===== src/rtl/bus_arbiter_split.sv =====
// -----------------------------------------------------------------------------
// bus_arbiter_split
//
// Round-robin arbiter for a shared system bus, with support for split
// transactions. When the addressed slave splits, the owning master is parked
// and the bus is freed. The parked master is re-granted with priority once that
// slave pulses its split_done line.
//
// Ports:
//   clk          system clock, rising edge
//   rstn         asynchronous active-low reset
//   mbreq        per-master bus request, held for the whole transaction
//   mbgrant      per-master grant (registered, one-hot or zero)
//   msplit       per-master "parked by split" flag
//   split_req    owner's addressed slave requests a split (1-cycle pulse)
//   split_slave  one-hot identity of the splitting slave, valid with split_req
//   split_done   per-slave "ready to complete parked transaction" pulse
//   bus_busy     a grant is active
//   owner_id     index of the current owner, 0 when idle
// -----------------------------------------------------------------------------
module bus_arbiter_split #(
    parameter int MASTER_COUNT = 2,
    parameter int SLAVE_COUNT  = 3,
    parameter int SIDX_WIDTH   = 2
) (
    input  logic                    clk,
    input  logic                    rstn,
    input  logic [MASTER_COUNT-1:0] mbreq,
    output logic [MASTER_COUNT-1:0] mbgrant,
    output logic [MASTER_COUNT-1:0] msplit,
    input  logic                    split_req,
    input  logic [SLAVE_COUNT-1:0]  split_slave,
    input  logic [SLAVE_COUNT-1:0]  split_done,
    output logic                    bus_busy,
    output logic [2:0]              owner_id
);

    typedef enum logic [1:0] {
        ST_IDLE    = 2'd0,
        ST_BUSY    = 2'd1,
        ST_RELEASE = 2'd2
    } state_e;

    state_e                  state_q;
    logic [MASTER_COUNT-1:0] grant_q;
    logic [MASTER_COUNT-1:0] park_q;
    logic [MASTER_COUNT-1:0] resume_q;
    logic [SIDX_WIDTH-1:0]   slot_q [MASTER_COUNT];
    logic [2:0]              ptr_q;

    // One-hot to binary index; zero input gives index 0.
    function automatic logic [2:0] oh_to_idx(input logic [MASTER_COUNT-1:0] oh);
        logic [2:0] idx;
        idx = '0;
        for (int j = 0; j < MASTER_COUNT; j++) begin
            if (oh[j]) idx = idx | 3'(j);
        end
        return idx;
    endfunction

    // ------------------------------------------------------------------
    // Arbitration helpers
    // ------------------------------------------------------------------
    logic [MASTER_COUNT-1:0] eligible;
    logic [MASTER_COUNT-1:0] resume_set;
    logic [MASTER_COUNT-1:0] res_oh;
    logic [MASTER_COUNT-1:0] ptr_mask;
    logic [MASTER_COUNT-1:0] rr_pool;
    logic [MASTER_COUNT-1:0] rr_oh;
    logic [2:0]              rr_idx;
    logic [2:0]              ptr_d;
    logic [SIDX_WIDTH-1:0]   split_idx;
    logic [SLAVE_COUNT-1:0]  split_sel;
    logic                    split_done_now;
    logic [MASTER_COUNT-1:0] done_hit;
    logic [MASTER_COUNT-1:0] park_keep;
    logic [MASTER_COUNT-1:0] resume_keep;
    logic                    owner_req;

    always_comb begin
        // NOTE: every signal gets a default before any conditional write so
        // no path leaves a value unassigned and no latch is inferred.
        done_hit  = '0;
        split_idx = '0;
        ptr_mask  = '0;

        eligible = mbreq & ~park_q;
        // A parked master that has already dropped mbreq is being cancelled
        // this edge, so it must not be picked for a resume grant.
        resume_set = park_q & resume_q & mbreq;
        res_oh     = resume_set & (~resume_set + MASTER_COUNT'(1));

        // Search from the pointer upwards first, then wrap to the bottom.
        for (int j = 0; j < MASTER_COUNT; j++) begin
            ptr_mask[j] = (3'(j) >= ptr_q);
        end
        rr_pool = (|(eligible & ptr_mask)) ? (eligible & ptr_mask) : eligible;
        rr_oh   = rr_pool & (~rr_pool + MASTER_COUNT'(1));
        rr_idx  = oh_to_idx(rr_oh);
        ptr_d   = (rr_idx == 3'(MASTER_COUNT - 1)) ? 3'd0 : rr_idx + 3'd1;

        // Lowest set bit of split_slave wins; an all-zero vector maps to 0.
        for (int s = SLAVE_COUNT - 1; s >= 0; s--) begin
            if (split_slave[s]) split_idx = SIDX_WIDTH'(s);
        end
        split_sel = (split_slave == '0) ? SLAVE_COUNT'(1)
                                        : (split_slave & (~split_slave + SLAVE_COUNT'(1)));
        // split_done for the slave that is splitting right now must not be lost.
        split_done_now = |(split_done & split_sel);

        for (int p = 0; p < MASTER_COUNT; p++) begin
            for (int s = 0; s < SLAVE_COUNT; s++) begin
                if (park_q[p] && slot_q[p] == SIDX_WIDTH'(s) && split_done[s]) begin
                    done_hit[p] = 1'b1;
                end
            end
        end

        // Park bookkeeping that applies every cycle: a parked master that
        // drops its request is cancelled, otherwise resume flags accumulate.
        park_keep   = park_q & mbreq;
        resume_keep = (resume_q | done_hit) & park_q & mbreq;

        owner_req = |(mbreq & grant_q);
    end

    // ------------------------------------------------------------------
    // Arbiter FSM with registered outputs
    // ------------------------------------------------------------------
    always_ff @(posedge clk or negedge rstn) begin
        if (!rstn) begin
            state_q  <= ST_IDLE;
            grant_q  <= '0;
            park_q   <= '0;
            resume_q <= '0;
            ptr_q    <= '0;
            // NOTE: the park slots are few and are reset with everything else
            // so no stale slave index survives a reset.
            for (int p = 0; p < MASTER_COUNT; p++) begin
                slot_q[p] <= '0;
            end
        end else begin
            // NOTE: state is updated with non-blocking assignments only; later
            // assignments in this block override these defaults on the same edge.
            park_q   <= park_keep;
            resume_q <= resume_keep;

            case (state_q)
                ST_IDLE: begin
                    if (|resume_set) begin
                        // Resumed masters go ahead of normal arbitration and
                        // leave the round-robin pointer untouched.
                        grant_q  <= res_oh;
                        park_q   <= park_keep & ~res_oh;
                        resume_q <= resume_keep & ~res_oh;
                        state_q  <= ST_BUSY;
                    end else if (|eligible) begin
                        grant_q <= rr_oh;
                        ptr_q   <= ptr_d;
                        state_q <= ST_BUSY;
                    end
                end

                ST_BUSY: begin
                    if (split_req) begin
                        // Split has priority over a simultaneous request drop.
                        grant_q  <= '0;
                        park_q   <= park_keep | grant_q;
                        resume_q <= resume_keep | (split_done_now ? grant_q : '0);
                        for (int p = 0; p < MASTER_COUNT; p++) begin
                            if (grant_q[p]) slot_q[p] <= split_idx;
                        end
                        state_q <= ST_RELEASE;
                    end else if (!owner_req) begin
                        grant_q <= '0;
                        state_q <= ST_RELEASE;
                    end
                end

                ST_RELEASE: begin
                    state_q <= ST_IDLE;
                end

                default: begin
                    grant_q <= '0;
                    state_q <= ST_IDLE;
                end
            endcase
        end
    end

    assign mbgrant  = grant_q;
    assign msplit   = park_q;
    assign bus_busy = |grant_q;
    assign owner_id = oh_to_idx(grant_q);

endmodule


===== config.mk =====
export PLATFORM = ihp-sg13g2
export DESIGN_NAME = bus_arbiter_split
export DESIGN_NICKNAME = d
export VERILOG_FILES = /design/src/rtl/bus_arbiter_split.sv
export SDC_FILE = /design/constraint.sdc
export NUM_CORES = 1
export LEC_CHECK = 0
export ABC_AREA = 1
export BUFFER_PORTS_ARGS = -buffer_cell sg13g2_buf_2
export CORE_AREA = 22 22 85 88
export DETAILED_ROUTE_END_ITERATION = 7
export DIE_AREA = 0 0 107 110
export HOLD_SLACK_MARGIN = 0.08
export PLACE_DENSITY_LB_ADDON = 0.15
export SLEW_MARGIN = 20
export SYNTH_ARGS = -nofsm -noshare
export SYNTH_HDL_FRONTEND = slang
export SYNTH_SLANG_ARGS = --single-unit

===== constraint.sdc =====
create_clock -name clk -period 1.5 [get_ports clk]
set_input_delay 0.15 -clock clk [delete_from_list [all_inputs] [get_ports clk]]
set_output_delay 0.15 -clock clk [all_outputs]
set_load 0.01 [all_outputs]

Word-level counts from Yosys, hierarchy flattened
Index checks and enable logic that the tools add are counted.
{"block": "totals", "reg_bits": 15, "inputBits": 11, "out_inout_bits": 8}
{"block": "classes", "addsub": 4, "magnitude_cmp": 2, "eq_ne": 9, "mux": 31, "n_bitwise": 24, "reduce_logical": 27}
{"operator": "2-bit two-way mux", "count": 18}
{"operator": "2-bit bitwise AND", "count": 12}
{"operator": "1-bit logical AND", "count": 12}
{"operator": "2-bit case mux with 2 select lines", "count": 3}
{"operator": "3-bit AND reduction", "count": 4}
{"operator": "2-bit OR reduction", "count": 5}
{"operator": "1-bit two-way mux", "count": 8}
{"operator": "2-bit inverter", "count": 4}
{"operator": "3-bit bitwise AND", "count": 2}
{"operator": "2-bit by 1-bit == test with 1-bit output, second input constant", "count": 3}
{"operator": "2-bit == test, second input constant", "count": 3}
{"operator": "1-bit by 3-bit greater-or-equal comparator with 1-bit output, first input constant", "count": 2}
{"operator": "2-bit zero test", "count": 3}
{"operator": "3-bit != test, second input constant", "count": 2}
{"operator": "2-bit bitwise OR", "count": 3}
{"operator": "2-bit case mux with 3 select lines", "count": 1}
{"operator": "2-bit by 1-bit adder with 2-bit output, second input constant", "count": 2}
{"operator": "3-bit by 1-bit adder with 3-bit output, second input constant", "count": 1}
{"operator": "3-bit zero test", "count": 1}
{"operator": "3-bit two-way mux", "count": 1}
{"operator": "3-bit inverter", "count": 1}
{"operator": "3-bit OR reduction", "count": 1}
{"operator": "1-bit by 1-bit adder with 2-bit output, second input constant", "count": 1}
{"operator": "1-bit inverter", "count": 2}
{"operator": "other kinds (2)", "count": 2}

Depth between registers and ports, before layout
Gate-level depths: netlist of run 1.
{"block": "logic_depth", "depth_word": 12, "mapped_depth": 7, "mapped_depth_nobuf": 7}

Worst setup path before layout of run 1
No wires, ideal clock.
{"block": "synth_path", "path_kind": "register to register", "startpoint": "register park_q[0], in the netlist msplit[0]", "endpoint": "register grant_q[1], in the netlist mbgrant[1]", "setup_time_ns": 0.120, "arrival_time_ns": 0.653, "path_slack_ns": 0.726, "stages_incl_launch_ff": 8, "synth_period_minus_slack_ns": 0.774, "path_cell_list": "dfrbpq_1 -> nand2_1 -> nor2b_1 -> nor2b_2 -> nand3_1 -> nand3_1 -> nand2_1 -> nand2_1"}
{"block": "synth_via", "elab_chain_cells": 11}
{"item": "start, declared", "line_no": "46", "source": "logic [MASTER_COUNT-1:0] park_q;"}
{"item": "start signal, assigned", "line_no": "145", "source": "park_q <= park_keep;"}
{"item": "start signal, assigned", "line_no": "154", "source": "park_q <= park_keep & ~res_oh;"}
{"item": "start signal, assigned", "line_no": "168", "source": "park_q <= park_keep | grant_q;"}
{"item": "2-bit inverter", "line_no": "87", "source": "eligible = mbreq & ~park_q;"}
{"item": "2-bit bitwise AND", "line_no": "87"}
{"item": "2-bit bitwise AND", "line_no": "97", "source": "rr_pool = (|(eligible & ptr_mask)) ? (eligible & ptr_mask) : eligible;"}
{"item": "2-bit OR reduction", "line_no": "97"}
{"item": "2-bit two-way mux", "line_no": "97"}
{"item": "2-bit inverter", "line_no": "98", "source": "rr_oh = rr_pool & (~rr_pool + MASTER_COUNT'(1));"}
{"item": "2-bit by 1-bit adder with 2-bit output", "line_no": "98"}
{"item": "2-bit bitwise AND", "line_no": "98"}
{"item": "2-bit two-way mux", "line_no": "157", "source": "end else if (|eligible) begin"}
{"item": "2-bit two-way mux", "line_no": "150", "source": "if (|resume_set) begin"}
{"item": "2-bit case mux with 3 select lines", "line_no": "148", "source": "case (state_q)"}
{"item": "end signal, assigned", "line_no": "153", "source": "grant_q <= res_oh;"}
{"item": "end signal, assigned", "line_no": "158", "source": "grant_q <= rr_oh;"}
{"item": "end, declared", "line_no": "45", "source": "logic [MASTER_COUNT-1:0] grant_q;"}
Parallel ways exist; a longest one is shown, timed or not. The select of a mux whose other input is x is not followed.
A chain may end at the register's enable or synchronous reset.

Worst setup path in the final report of run 1
{"block": "layout_path", "startpoint": "register state_q[1]", "endpoint": "register grant_q[0], in the netlist mbgrant[0]"}
{"block": "layout_via", "elab_chain_cells": 3}
{"item": "start, declared", "line_no": "44", "source": "state_e state_q;"}
{"item": "start signal, assigned", "line_no": "132", "source": "state_q <= ST_IDLE;"}
{"item": "start signal, assigned", "line_no": "156", "source": "state_q <= ST_BUSY;"}
{"item": "start signal, assigned", "line_no": "160", "source": "state_q <= ST_BUSY;"}
{"item": "2-bit by 1-bit == test with 1-bit output (tied with other cells)", "line_no": "148"}
{"item": "3-bit != test (no line) or 1-bit inverter (tied branches)"}
{"item": "3-bit AND reduction (no line)"}
Parallel ways exist; a longest one is shown, timed or not.

==> flow_summary.rst, run 1 <==
.. list-table::
   :header-rows: 1

   * - Metric
     - Value
   * - Pwr Density
     - 723 nW/um2
   * - Layout overhead on the synthesized area
     - 12.4%
   * - Clock tree from TritonCTS
     - done
   * - Largest family of logic cells by synthesized area
     - simple AND/OR/NAND/NOR gates
   * - Number of hold-repair buffers added at the cts stage
     - 0
   * - Wirelength per Cell
     - 21.1 um
   * - Final Wtd Congestion
     - 0.499
   * - Max-fanout violation count
     - 0
   * - Cell area after synthesis
     - around 1400 um2
   * - Insertion delay to the later sink of the worst-skew pair
     - 0.17 ns
   * - Chip width
     - 107 um
   * - Complex-gate fraction of the synthesized area
     - 12.2%
   * - Clock transition at the register clock pins on the worst setup and hold paths after CTS
     - 0.08 ns
   * - Residual DRC
     - 0
   * - Relative slew slack
     - between 90% and 100%
   * - Antenna Nets Post-Route
     - 0
   * - Critical Path Sink Type
     - register
   * - Share of post-route cells with drive strength above 1
     - between 20% and 30%
   * - Number of port buffers
     - 16
   * - Internal portion of total power
     - 0.812 mW
   * - Data arrival time of the critical path
     - 1.00 ns
   * - Maximum buffer depth of the clock tree
     - 2
   * - Xor/xnor cell area share of the yosys netlist
     - 0%
   * - Sequential cell area fraction in the yosys report
     - 46.4%
   * - Pin count of the biggest net entering global routing
     - 8
   * - First-pass GRT wire length
     - around 4.0 mm
   * - Setup repair after global routing missed its margin
     - no
   * - Status
     - finished, final reports clean
   * - Worst-path fanout max
     - 4
   * - Overflow left after global routing
     - 0
   * - Synth area leader
     - sg13g2_dfrbpq_1
   * - Total GRT Usage
     - 3.14%
   * - Synthesized netlist cell count
     - roughly 100
   * - Sw Ratio
     - 27.2%
   * - First DRT Iteration DRCs
     - 32
   * - Number of hold violations in the final report
     - 0
   * - Vias in the first global route
     - 643
   * - Post CTS Setup Buffer Count
     - 0
   * - Basic-gate share of the synthesized area counting and, or, nand and nor cells
     - 31.8%
   * - Std-Cell Core Area
     - 4040 um2
   * - Well-tap cell count
     - 0
   * - Period utilization
     - 62.3%
   * - Number of levels the H-tree was split into
     - 1
   * - Inserted Diodes
     - 0
   * - Critical path class
     - reg2reg
   * - Sinks on Clock Net
     - 13
   * - Worst supply voltage drop on vdd
     - around 9800 uV
   * - Total wire length after detailed routing
     - 2.58 mm
   * - Filler-free cell count of the finished design
     - 122
   * - Fraction of synthesized cell area taken by the top area cell type
     - 46.4%
   * - Via-to-Cell Ratio
     - 5.51
   * - Router iterations before antenna repair
     - 4
   * - Sequential fraction of design power
     - 61.9%
   * - Type of the most critical hold path
     - in2reg
   * - Synthesis Warnings
     - 1
   * - Skew final
     - 0.000577 ns
   * - Total instance count after detailed placement
     - 118
   * - Combinational power share
     - 27.7%
   * - Number of pins exceeding their max-slew limit in the final report
     - 0
   * - TNS Setup
     - 0 ns
   * - Final Setup Violations
     - 0
   * - Initial antenna violation count
     - 0
   * - Share of total power in the clock network
     - 10.4%
   * - Post-CTS sizing
     - 0
   * - CTS root buf
     - sg13g2_buf_2
   * - Final HPWL from detailed placement
     - 2.15 mm
   * - Multiplexer area fraction after synthesis
     - 0%
   * - Peak clock frequency supported by timing
     - 1070 MHz
   * - Avg Cell Area, Syn
     - 13.3 um2
   * - Dominant cells by area after synthesis
     - sg13g2_dfrbpq_1 (46%), sg13g2_nand2_1 (9.5%), sg13g2_inv_1 (7.5%)
   * - Number of distinct library cells after synthesis
     - 20
   * - Initial Util
     - between 30% and 40%
   * - Transition at the pin with the smallest max-transition slack
     - 0.214 ns
   * - IO Pins
     - 19
   * - Post-layout min period
     - 0.935 ns
   * - Height of the chip
     - 110 um
   * - Total CTS buffers
     - 3
   * - Required time at the worst-slack endpoint
     - 1.56 ns
   * - Row count
     - 17
   * - Die footprint
     - 11800 um2
   * - Leakage power figure
     - 160 nW
   * - Layout net count
     - 134
   * - FF+latch count, synth
     - 13
   * - Net load switching power
     - just over 0.3 mW
   * - Reported max-cap violation count
     - 0
   * - Sort of element at the start of the critical path
     - register
   * - Via count
     - 672
metal layers:
layer	vias up	wire (um)	share of wire, %	track usage (%)
Metal1	367	-	-	-
Metal5	-	0	0	0
Metal2	298	1290	50	7.39
Metal3	7	1240	48	5.38
Metal4	0	45	1.7	0
power groups by stage:
stage	Sequential [mW]	Clock (mW)	Combinational (mW)
final	0.691	0.116	0.309
after global routing	0.700	0.133	0.356
after CTS	0.692	0.122	0.312
after detailed placement	0.704	0	0.309
after global placement	0.701	0	0.313
after floorplan	0.695	0	0.213
layout make-up:
cell class / instances / area [um2]
inverter: 19 / 103
sequential: 13 / 637
multi-input combinational: 67 / 604
fill: 267 / 2500
clock inverter: 1 / 5.44
tie: 2 / 14.5
timing repair buffer: 17 / 152
clock buffer: 3 / 27.2
per-stage QoR:
step	setup slack (ns)	power [mW]	hold slack, ns	utilization (%)	instance area (um2)
2_1_floorplan	0.726	0.908	0.247	-	1380
3_3_place_gp	0.583	1.01	0.300	37.4	1510
3_5_place_dp	0.597	1.01	0.297	37.4	1510
4_1_cts	0.573	1.13	0.180	38.2	1540
5_1_grt	0.483	1.19	0.182	38.2	1540
6_report	0.565	1.12	0.178	38.2	1540
cell usage after synthesis (all sizes together):
cell type and number:
nand3 7, nor2b 4, nor3 4, a21o 1, dfrbpq 13, o21ai 9, inv 19, tielo 1
a21oi 8, nand3b 2, nand2b 2, buf 3, nor2 9, and3 1, nand2 19, and2 1
worst max-delay path: stages (launching register included):
cell and delay (ns):
sg13g2_dfrbpq_1 0.22, sg13g2_nor2_2 0.09, sg13g2_nor2b_2 0.17, sg13g2_nand3_1 0.15
sg13g2_nand3_1 0.09, sg13g2_nand2_1 0.06, sg13g2_nand2_1 0.03
final timing paths:
kind / slack, ns / from / cells past startpoint / to
setup reg to reg: 0.56 / state_q[1] / 6 / mbgrant[0]
min in group asynchronous: 0.22 / rstn / 1 / msplit[1]
hold / removal: 0.18 / mbreq[1] / 3 / msplit[1]
hold reg to reg: 0.32 / ptr_q[0] / 2 / ptr_q[0]
setup / recovery: 0.56 / state_q[1] / 6 / mbgrant[0]
max in group asynchronous: 1.00 / rstn / 2 / msplit[0]
placed cells by master, fill, tap and decap left out:
master and n:
sg13g2_nor3_2 2, sg13g2_buf_2 19, sg13g2_tielo 2, sg13g2_buf_1 1
sg13g2_inv_1 20, sg13g2_and2_1 1, sg13g2_and3_1 1, sg13g2_nor2b_2 2
sg13g2_nor2_2 2, sg13g2_a21o_1 1, sg13g2_nand2b_1 2, sg13g2_nor3_1 2
sg13g2_nand2_1 18, sg13g2_nand2_2 1, sg13g2_o21ai_1 9, sg13g2_nor2_1 7
sg13g2_nor2b_1 2, sg13g2_nand3b_1 2, sg13g2_dfrbpq_1 13, sg13g2_nand3_1 7
sg13g2_a21oi_1 8
registers in the layout (all words and copies together), names as in the netlist:
name and count:
slot_q 4, state_q 2, ptr_q 1, msplit 2, mbgrant 2, resume_q 2
cells by family (layout without fill, tap and decap cells):
group / count (synthesis) / count (layout)
compound gates: 18 / 18
buf+inv: 22 / 40
flops: 13 / 13
other cells: 1 / 2
simple gates: 49 / 49
Power figures use the tool's default switching activity.
==> run 2, diff against run 1 <==
==> constraint.sdc (replaced) <==
create_clock -name clk -period 0.8 [get_ports clk]
set_input_delay 0.08 -clock clk [delete_from_list [all_inputs] [get_ports clk]]
set_output_delay 0.08 -clock clk [all_outputs]
set_load 0.01 [all_outputs]
==> flow_summary.rst, run 2 (synthesized netlist as in run 1, its figures left out) <==
.. list-table::
   :header-rows: 1

   * - Metric
     - Value
   * - Crit path setup slack, layout
     - -0.0131 ns (-0.578 ns)
   * - Layout overhead on the synthesized area
     - 22.6%
   * - IO Pins
     - 19 (unchanged)
   * - Reported max-cap violation count
     - 0 (unchanged)
   * - Reg with most FFs
     - slot_q
   * - Type of the most critical hold path
     - in2reg
   * - Metal4 layer wire length in the routed design
     - 9 um (-80%)
   * - Share of post-route cells with drive strength above 1
     - 25.4% (+4.1 points)
   * - Well-tap cell count
     - 0 (unchanged)
   * - Maximum buffer depth of the clock tree
     - 2 (unchanged)
   * - Wire length on Metal3
     - 1.25 mm (+0.56%)
   * - Worst supply voltage drop on vdd
     - 23000 uV (+130%)
   * - Max-fanout violation count
     - 0 (unchanged)
   * - Total wire length after detailed routing
     - 2.70 mm (+4.9%)
   * - Std-Cell Core Area
     - 4040 um2 (unchanged)
   * - Overflow left after global routing
     - 0 (unchanged)
   * - Most common cell after layout, fill and taps aside
     - sg13g2_buf_2
   * - Reg area
     - 642 um2 (+0.85%)
   * - Inserted Diodes
     - 0 (unchanged)
   * - CTS root buf
     - sg13g2_buf_2
   * - Clock tree from TritonCTS
     - done
   * - Worst-path fanout max
     - 3 (-1)
   * - Failing checks
     - negative setup slack
   * - Number of pins exceeding their max-slew limit in the final report
     - 0 (unchanged)
   * - Leakage power figure
     - 148 nW (-7.6%)
   * - Total CTS buffers
     - 3 (unchanged)
   * - Data arrival time of the critical path
     - 0.88 ns (-0.12 ns)
   * - Peak clock frequency supported by timing
     - 1230 MHz (+15%)
   * - Initial antenna violation count
     - 0 (unchanged)
   * - Number of hold-repair buffers added at the cts stage
     - 0 (unchanged)
   * - Top library cells by usage in the layout, fill and taps aside
     - sg13g2_buf_2 (21), sg13g2_inv_1 (18), sg13g2_nand2_1 (18), sg13g2_buf_1 (14), sg13g2_dfrbpq_1 (10)
   * - Slowest Stage Delay on Critical Path
     - 0.21 ns (about the same)
   * - Number of hold violations in the final report
     - 0 (unchanged)
   * - Transition at the pin with the smallest max-transition slack
     - 0.181 ns (-0.0328 ns)
   * - Total GRT Usage
     - 3.37% (+0.22 points)
   * - Footprint of the multi-input gates
     - 608 um2 (+0.60%)
   * - Number of levels the H-tree was split into
     - 1 (unchanged)
   * - Wirelength per Cell
     - 19.6 um (-7.3%)
   * - DP Area
     - 1610 um2 (+6.7%)
   * - Number of flip-flops under the largest register name
     - 4 (unchanged)
   * - Total power of the final layout
     - 2.20 mW (+97%)
   * - Antenna Nets Post-Route
     - 0 (unchanged)
   * - Chip width
     - 107 um (unchanged)
   * - Number of port buffers
     - 16 (unchanged)
   * - Router iterations before antenna repair
     - 4 (unchanged)
   * - Relative slew slack
     - 92.8% (+1.3 points)
   * - Insertion delay to the later sink of the worst-skew pair
     - 0.17 ns (about the same)
   * - Buf/Inv on CP
     - 3 (+3)
   * - First-pass GRT wire length
     - 4.22 mm (+6.5%)
   * - Row count
     - 17 (unchanged)
   * - Period utilization
     - 102% (+39 points)
   * - Ordered list of cells on the worst path
     - inv_2 > nor2_2 > buf_2 > nand3_1 > buf_2 > nand3_1 > nand2_1
   * - Post-route cell area
     - 1680 um2 (+9.0%)
   * - Critical path class
     - reg2reg
   * - Final HPWL from detailed placement
     - 2.24 mm (+4.0%)
   * - Skew final
     - 0.00235 ns (+0.00177 ns)
   * - Layout net count
     - 150 (+12%)
   * - Die footprint
     - 11800 um2 (unchanged)
   * - Initial Util
     - 34.0% (unchanged)
   * - Sort of element at the start of the critical path
     - register
   * - Pwr Density
     - 1310 nW/um2 (+81%)
   * - CP delay by family, top
     - simple AND/OR/NAND/NOR gates
   * - Number of fill cells in the layout
     - 287 (+7.5%)
   * - Final Wtd Congestion
     - 0.495 (-0.92%)
   * - First DRT Iteration DRCs
     - 22 (-31%)
   * - Height of the chip
     - 110 um (unchanged)
   * - Via-to-Cell Ratio
     - 5.01 (-9.0%)
   * - Post-layout min period
     - 0.813 ns (-0.122 ns)
   * - Clock transition at the register clock pins on the worst setup and hold paths after CTS
     - 0.08 ns (about the same)
   * - Pin count of the biggest net entering global routing
     - 8 (unchanged)
   * - Vias in the first global route
     - 721 (+12%)
   * - Sinks on Clock Net
     - 13 (unchanged)
   * - Critical Path Sink Type
     - register
   * - Required time at the worst-slack endpoint
     - 0.87 ns (-0.69 ns)
   * - Status
     - finished with violations
   * - Final Setup Violations
     - 3 (+3)
   * - Residual DRC
     - 0 (unchanged)
   * - Slowest CP cell
     - sg13g2_dfrbpq_2
   * - Post-route Metal2 wirelength
     - 1.45 mm (+12%)
   * - Setup repair after global routing missed its margin
     - yes
   * - Via count
     - 692 (+3.0%)
## run 2: area by class of cell
type	instances	area share, %
Clock buffer	3	1.62
Clock inverter	1	0.323
Inverter	19	6.36
Multi-Input combinational cell	67	36.1
Sequential cell	13	38.1
Tie cell	2	0.862
Timing Repair Buffer	33	16.6
## run 2: worst paths after layout
| check | from | endpoint | slack [ns] | cells after the start |
|---|---|---|---|---|
| worst max-delay path | state_q[0] | state_q[0] | -0.01 | 7 |
| max in group asynchronous | rstn | resume_q[1] | 0.49 | 2 |
| worst min-delay path | split_slave[1] | slot_q[2] | 0.13 | 3 |
| worst max register to register | state_q[0] | state_q[0] | -0.01 | 7 |
| worst min register to register | ptr_q[0] | ptr_q[0] | 0.31 | 2 |
| min in group asynchronous | rstn | state_q[0] | 0.15 | 1 |
## run 2: report_power, final
part | internal (mW) | switching, mW
registers | 1.20 | 0.100
logic | 0.320 | 0.367
clock network | 0.0793 | 0.135
## run 2: timing repair
| action | 4_1_cts | 5_1_grt |
|---|---|---|
| setup buffers | 2 | 1 |
| pin swaps | 5 | 7 |
| endpoints found under the setup margin | 8 | 13 |
| resized for setup | 5 | 3 |
## run 2: tightest hold or removal path: cells and delay by family
kind,cells,cell delay (ns)
simple gates,1,0.07
buf+inv,1,0.06
compound gates,1,0.07
## run 2: metrics by stage
stage	setup TNS [ns]	std cells	setup slack [ns]	hold WS, ns	util [%]
global route	-0.662	138	-0.0705	0.116	41.7
detailed placement	-0.00947	131	-0.00947	0.288	39.9
floorplan	0	104	0.0261	0.177	-
CTS	-0.0669	137	-0.0210	0.125	41.4
finish	-0.0192	138	-0.0131	0.130	41.7
global placement	-0.00701	131	-0.00701	0.279	39.9
## run 2: per-layer routing
layer	vias up	GRT usage, %	part of all wire (%)
Metal1	402	-	-
Metal2	286	8.01	53
Metal3	4	5.70	46
Metal4	0	0	0.33
Metal5	-	0	0
==> run 3, diff against run 2 <==
--- a/config.mk
+++ b/config.mk
@@ -12,6 +12,7 @@
 export DIE_AREA = 0 0 107 110
 export HOLD_SLACK_MARGIN = 0.08
 export PLACE_DENSITY_LB_ADDON = 0.15
+export SETUP_SLACK_MARGIN = 0.4
 export SLEW_MARGIN = 20
 export SYNTH_ARGS = -nofsm -noshare
 export SYNTH_HDL_FRONTEND = slang
==> flow_summary.rst, run 3 (synthesized netlist as in run 1, its figures left out) <==
.. list-table::
   :header-rows: 1

   * - Metric
     - Value
   * - Failing checks
     - negative setup slack
   * - Sequential fraction of design power
     - 52.7% (-6.4 points)
   * - Ordered list of cells on the worst path
     - inv_2 > nor2_2 > inv_2 > nor3_2 > buf_1 > nand2b_1
   * - TNS Setup
     - -0.0468 ns (-0.0276 ns)
   * - Number of hold-repair buffers added at the cts stage
     - 0 (unchanged)
   * - CP Depth
     - 6 (-1)
   * - Required time at the worst-slack endpoint
     - 0.87 ns (about the same)
   * - Crit path setup slack, layout
     - -0.0208 ns (-0.00771 ns)
   * - Number of hold violations in the final report
     - 0 (unchanged)
   * - Well-tap cell count
     - 0 (unchanged)
   * - Metal4 layer wire length in the routed design
     - 67 um (+640%)
   * - Pin count of the biggest net entering global routing
     - 8 (unchanged)
   * - First-pass GRT wire length
     - 4.52 mm (+7.2%)
   * - Initial antenna violation count
     - 0 (unchanged)
   * - Slowest Stage Delay on Critical Path
     - 0.21 ns (about the same)
   * - Clock tree from TritonCTS
     - done
   * - Height of the chip
     - 110 um (unchanged)
   * - Post-layout min period
     - 0.821 ns (+0.00771 ns)
   * - Via count
     - 749 (+8.2%)
   * - Worst-path fanout max
     - 6 (+3)
   * - Share of post-route cells with drive strength above 1
     - 33.1% (+7.7 points)
   * - Initial Util
     - 34.0% (unchanged)
   * - Top library cells by usage in the layout, fill and taps aside
     - sg13g2_buf_1 (21), sg13g2_inv_1 (17), sg13g2_buf_2 (16), sg13g2_nand2_1 (15), sg13g2_o21ai_1 (9)
   * - IO Pins
     - 19 (unchanged)
   * - Buf/Inv on CP
     - 3 (unchanged)
   * - Number of flip-flops under the largest register name
     - 4 (unchanged)
   * - Total instance count after detailed placement
     - 133 (+1.5%)
   * - Sinks on Clock Net
     - 13 (unchanged)
   * - Number of levels the H-tree was split into
     - 1 (unchanged)
   * - Final Wtd Congestion
     - 0.505 (+2.1%)
   * - Layout overhead on the synthesized area
     - 39.5%
   * - Skew final
     - 0.00191 ns (-0.000435 ns)
   * - Share of total power in the clock network
     - 8.6% (-1.2 points)
   * - Clock transition at the register clock pins on the worst setup and hold paths after CTS
     - 0.08 ns (about the same)
   * - Max-fanout violation count
     - 0 (unchanged)
   * - Die footprint
     - 11800 um2 (unchanged)
   * - Router iterations before antenna repair
     - 4 (unchanged)
   * - Relative slew slack
     - 92.7% (about the same)
   * - Reg with most FFs
     - slot_q
   * - Post-route Metal2 wirelength
     - 1.45 mm (+0.62%)
   * - Capture instance of the worst register-to-register path
     - msplit[0]
   * - Vias in the first global route
     - 773 (+7.2%)
   * - Critical path class
     - reg2reg
   * - Post-Route Utilization
     - 47.4% (+5.7 points)
   * - Wire length on Metal3
     - 1.33 mm (+6.7%)
   * - Setup repair after global routing missed its margin
     - yes
   * - Type of the most critical hold path
     - in2reg
   * - Period utilization
     - 103% (+0.96 points)
   * - Launch instance of the worst register-to-register path
     - state_q[0]
   * - Reported max-cap violation count
     - 0 (unchanged)
   * - Cell repeated most along the worst path
     - sg13g2_inv_2
   * - CP delay by family, top
     - simple AND/OR/NAND/NOR gates
   * - Filler-free cell count of the finished design
     - 148 (+7.2%)
   * - Net load switching power
     - 0.665 mW (+11%)
   * - Peak clock frequency supported by timing
     - 1220 MHz (-0.94%)
   * - Register-to-register path setup slack
     - -0.02 ns (about the same)
   * - Transition at the pin with the smallest max-transition slack
     - 0.183 ns (+0.00206 ns)
   * - Number of fill cells in the layout
     - 271 (-5.6%)
   * - Post-route cell area
     - 1920 um2 (+14%)
   * - Inserted Diodes
     - 0 (unchanged)
   * - Chip width
     - 107 um (unchanged)
   * - CTS root buf
     - sg13g2_buf_2
   * - Row count
     - 17 (unchanged)
   * - Insertion delay to the later sink of the worst-skew pair
     - 0.18 ns (about the same)
   * - Number of pins exceeding their max-slew limit in the final report
     - 0 (unchanged)
   * - Combinational power share
     - 38.7% (+7.5 points)
   * - Residual DRC
     - 0 (unchanged)
   * - Depth of the most critical reg-to-reg path
     - 6 (-1)
   * - Final Setup Violations
     - 3 (unchanged)
   * - Maximum buffer depth of the clock tree
     - 2 (unchanged)
   * - Crit path from
     - state_q[0]
   * - Internal portion of total power
     - 1.85 mW (+15%)
   * - Total GRT Usage
     - 3.59% (+0.22 points)
   * - Final HPWL from detailed placement
     - 2.27 mm (+1.2%)
   * - Data arrival time of the critical path
     - 0.89 ns (about the same)
   * - Worst supply voltage drop on vdd
     - 8260 uV (-64%)
   * - Layout net count
     - 160 (+6.7%)
   * - Sort of element at the start of the critical path
     - register
   * - Leakage power figure
     - 141 nW (-5.0%)
   * - Status
     - finished with violations
   * - Total CTS buffers
     - 3 (unchanged)
   * - Wirelength per Cell
     - 19.3 um (-1.5%)
   * - Sw Ratio
     - 26.5% (-0.85 points)
   * - Slowest CP cell
     - sg13g2_dfrbpq_2
   * - Antenna Nets Post-Route
     - 0 (unchanged)
   * - Worst Setup EP
     - msplit[0]
   * - Pwr Density
     - 1310 nW/um2 (+0.28%)
   * - Overflow left after global routing
     - 0 (unchanged)
   * - Via-to-Cell Ratio
     - 5.06 (+0.92%)
   * - Number of port buffers
     - 16 (unchanged)
   * - DP Area
     - 1640 um2 (+1.8%)
   * - Critical Path Sink Type
     - register
   * - Std-Cell Core Area
     - 4040 um2 (unchanged)
   * - Total wire length after detailed routing
     - 2.86 mm (+5.6%)
   * - Most common cell after layout, fill and taps aside
     - sg13g2_buf_1
   * - First DRT Iteration DRCs
     - 38 (+73%)
   * - Total power of the final layout
     - 2.51 mW (+14%)
==> run 3: routing by layer <==
layer | vias up | part of all wire [%] | track usage (%)
Metal5 | - | 0 | 0
Metal4 | 0 | 2.3 | 0
Metal3 | 17 | 47 | 5.83
Metal2 | 312 | 51 | 8.82
Metal1 | 420 | - | -
==> run 3: worst min-delay path by stage <==
stage / from / end / slack [ns] / cells after the start
6_report: split_slave[1] / slot_q[2] / 0.13 / 3
3_5_place_dp: ptr_q[0] / ptr_q[0] / 0.28 / 2
4_1_cts: split_slave[1] / slot_q[0] / 0.13 / 3
3_3_place_gp: ptr_q[0] / ptr_q[0] / 0.28 / 2
5_1_grt: rstn / slot_q[0] / 0.13 / 1
2_1_floorplan: rstn / mbgrant[0] / 0.18 / 0
==> run 3: what timing repair did <==
item / in CTS / in global routing
gates resized for setup: 12 / 12
setup buffers: 5 / 6
endpoints found under the setup margin: 19 / 19
endpoints found under the hold margin: 0 / 0
pin swaps: 4 / 8
==> run 3: power by group through the flow <==
stage	Combinational [mW]	Sequential, mW	Clock (mW)
after detailed placement	0.676	1.32	0
final	0.973	1.32	0.216
after global routing	1.08	1.34	0.255
after floorplan	0.414	1.32	0
after global placement	0.669	1.32	0
after CTS	0.841	1.30	0.230
==> run 3: cell type report <==
cell class | instances | area (um2) | share of cell area [%]
sequential | 13 | 648 | 33.8
multi-input combinational | 67 | 635 | 33.1
timing repair buffer | 43 | 474 | 24.7
inverter | 19 | 112 | 5.87
clock buffer | 3 | 27.2 | 1.42
tie | 2 | 14.5 | 0.758
clock inverter | 1 | 5.44 | 0.284
==> run 3: stage by stage <==
stage               hold slack, ns  setup slack [ns]
floorplan                    0.177            0.0446
global placement             0.282          0.000612
detailed placement           0.283           -0.0247
CTS                          0.127           -0.0250
global route                 0.126           -0.0834
finish                       0.127           -0.0208
==> run 3: worst register-to-register path, stage delays in order, from the launching register on <==
cell,delay [ns]
sg13g2_dfrbpq_2,0.21
sg13g2_inv_2,0.03
sg13g2_nor2_2,0.07
sg13g2_inv_2,0.05
sg13g2_nor3_2,0.17
sg13g2_buf_1,0.12
sg13g2_nand2b_1,0.06
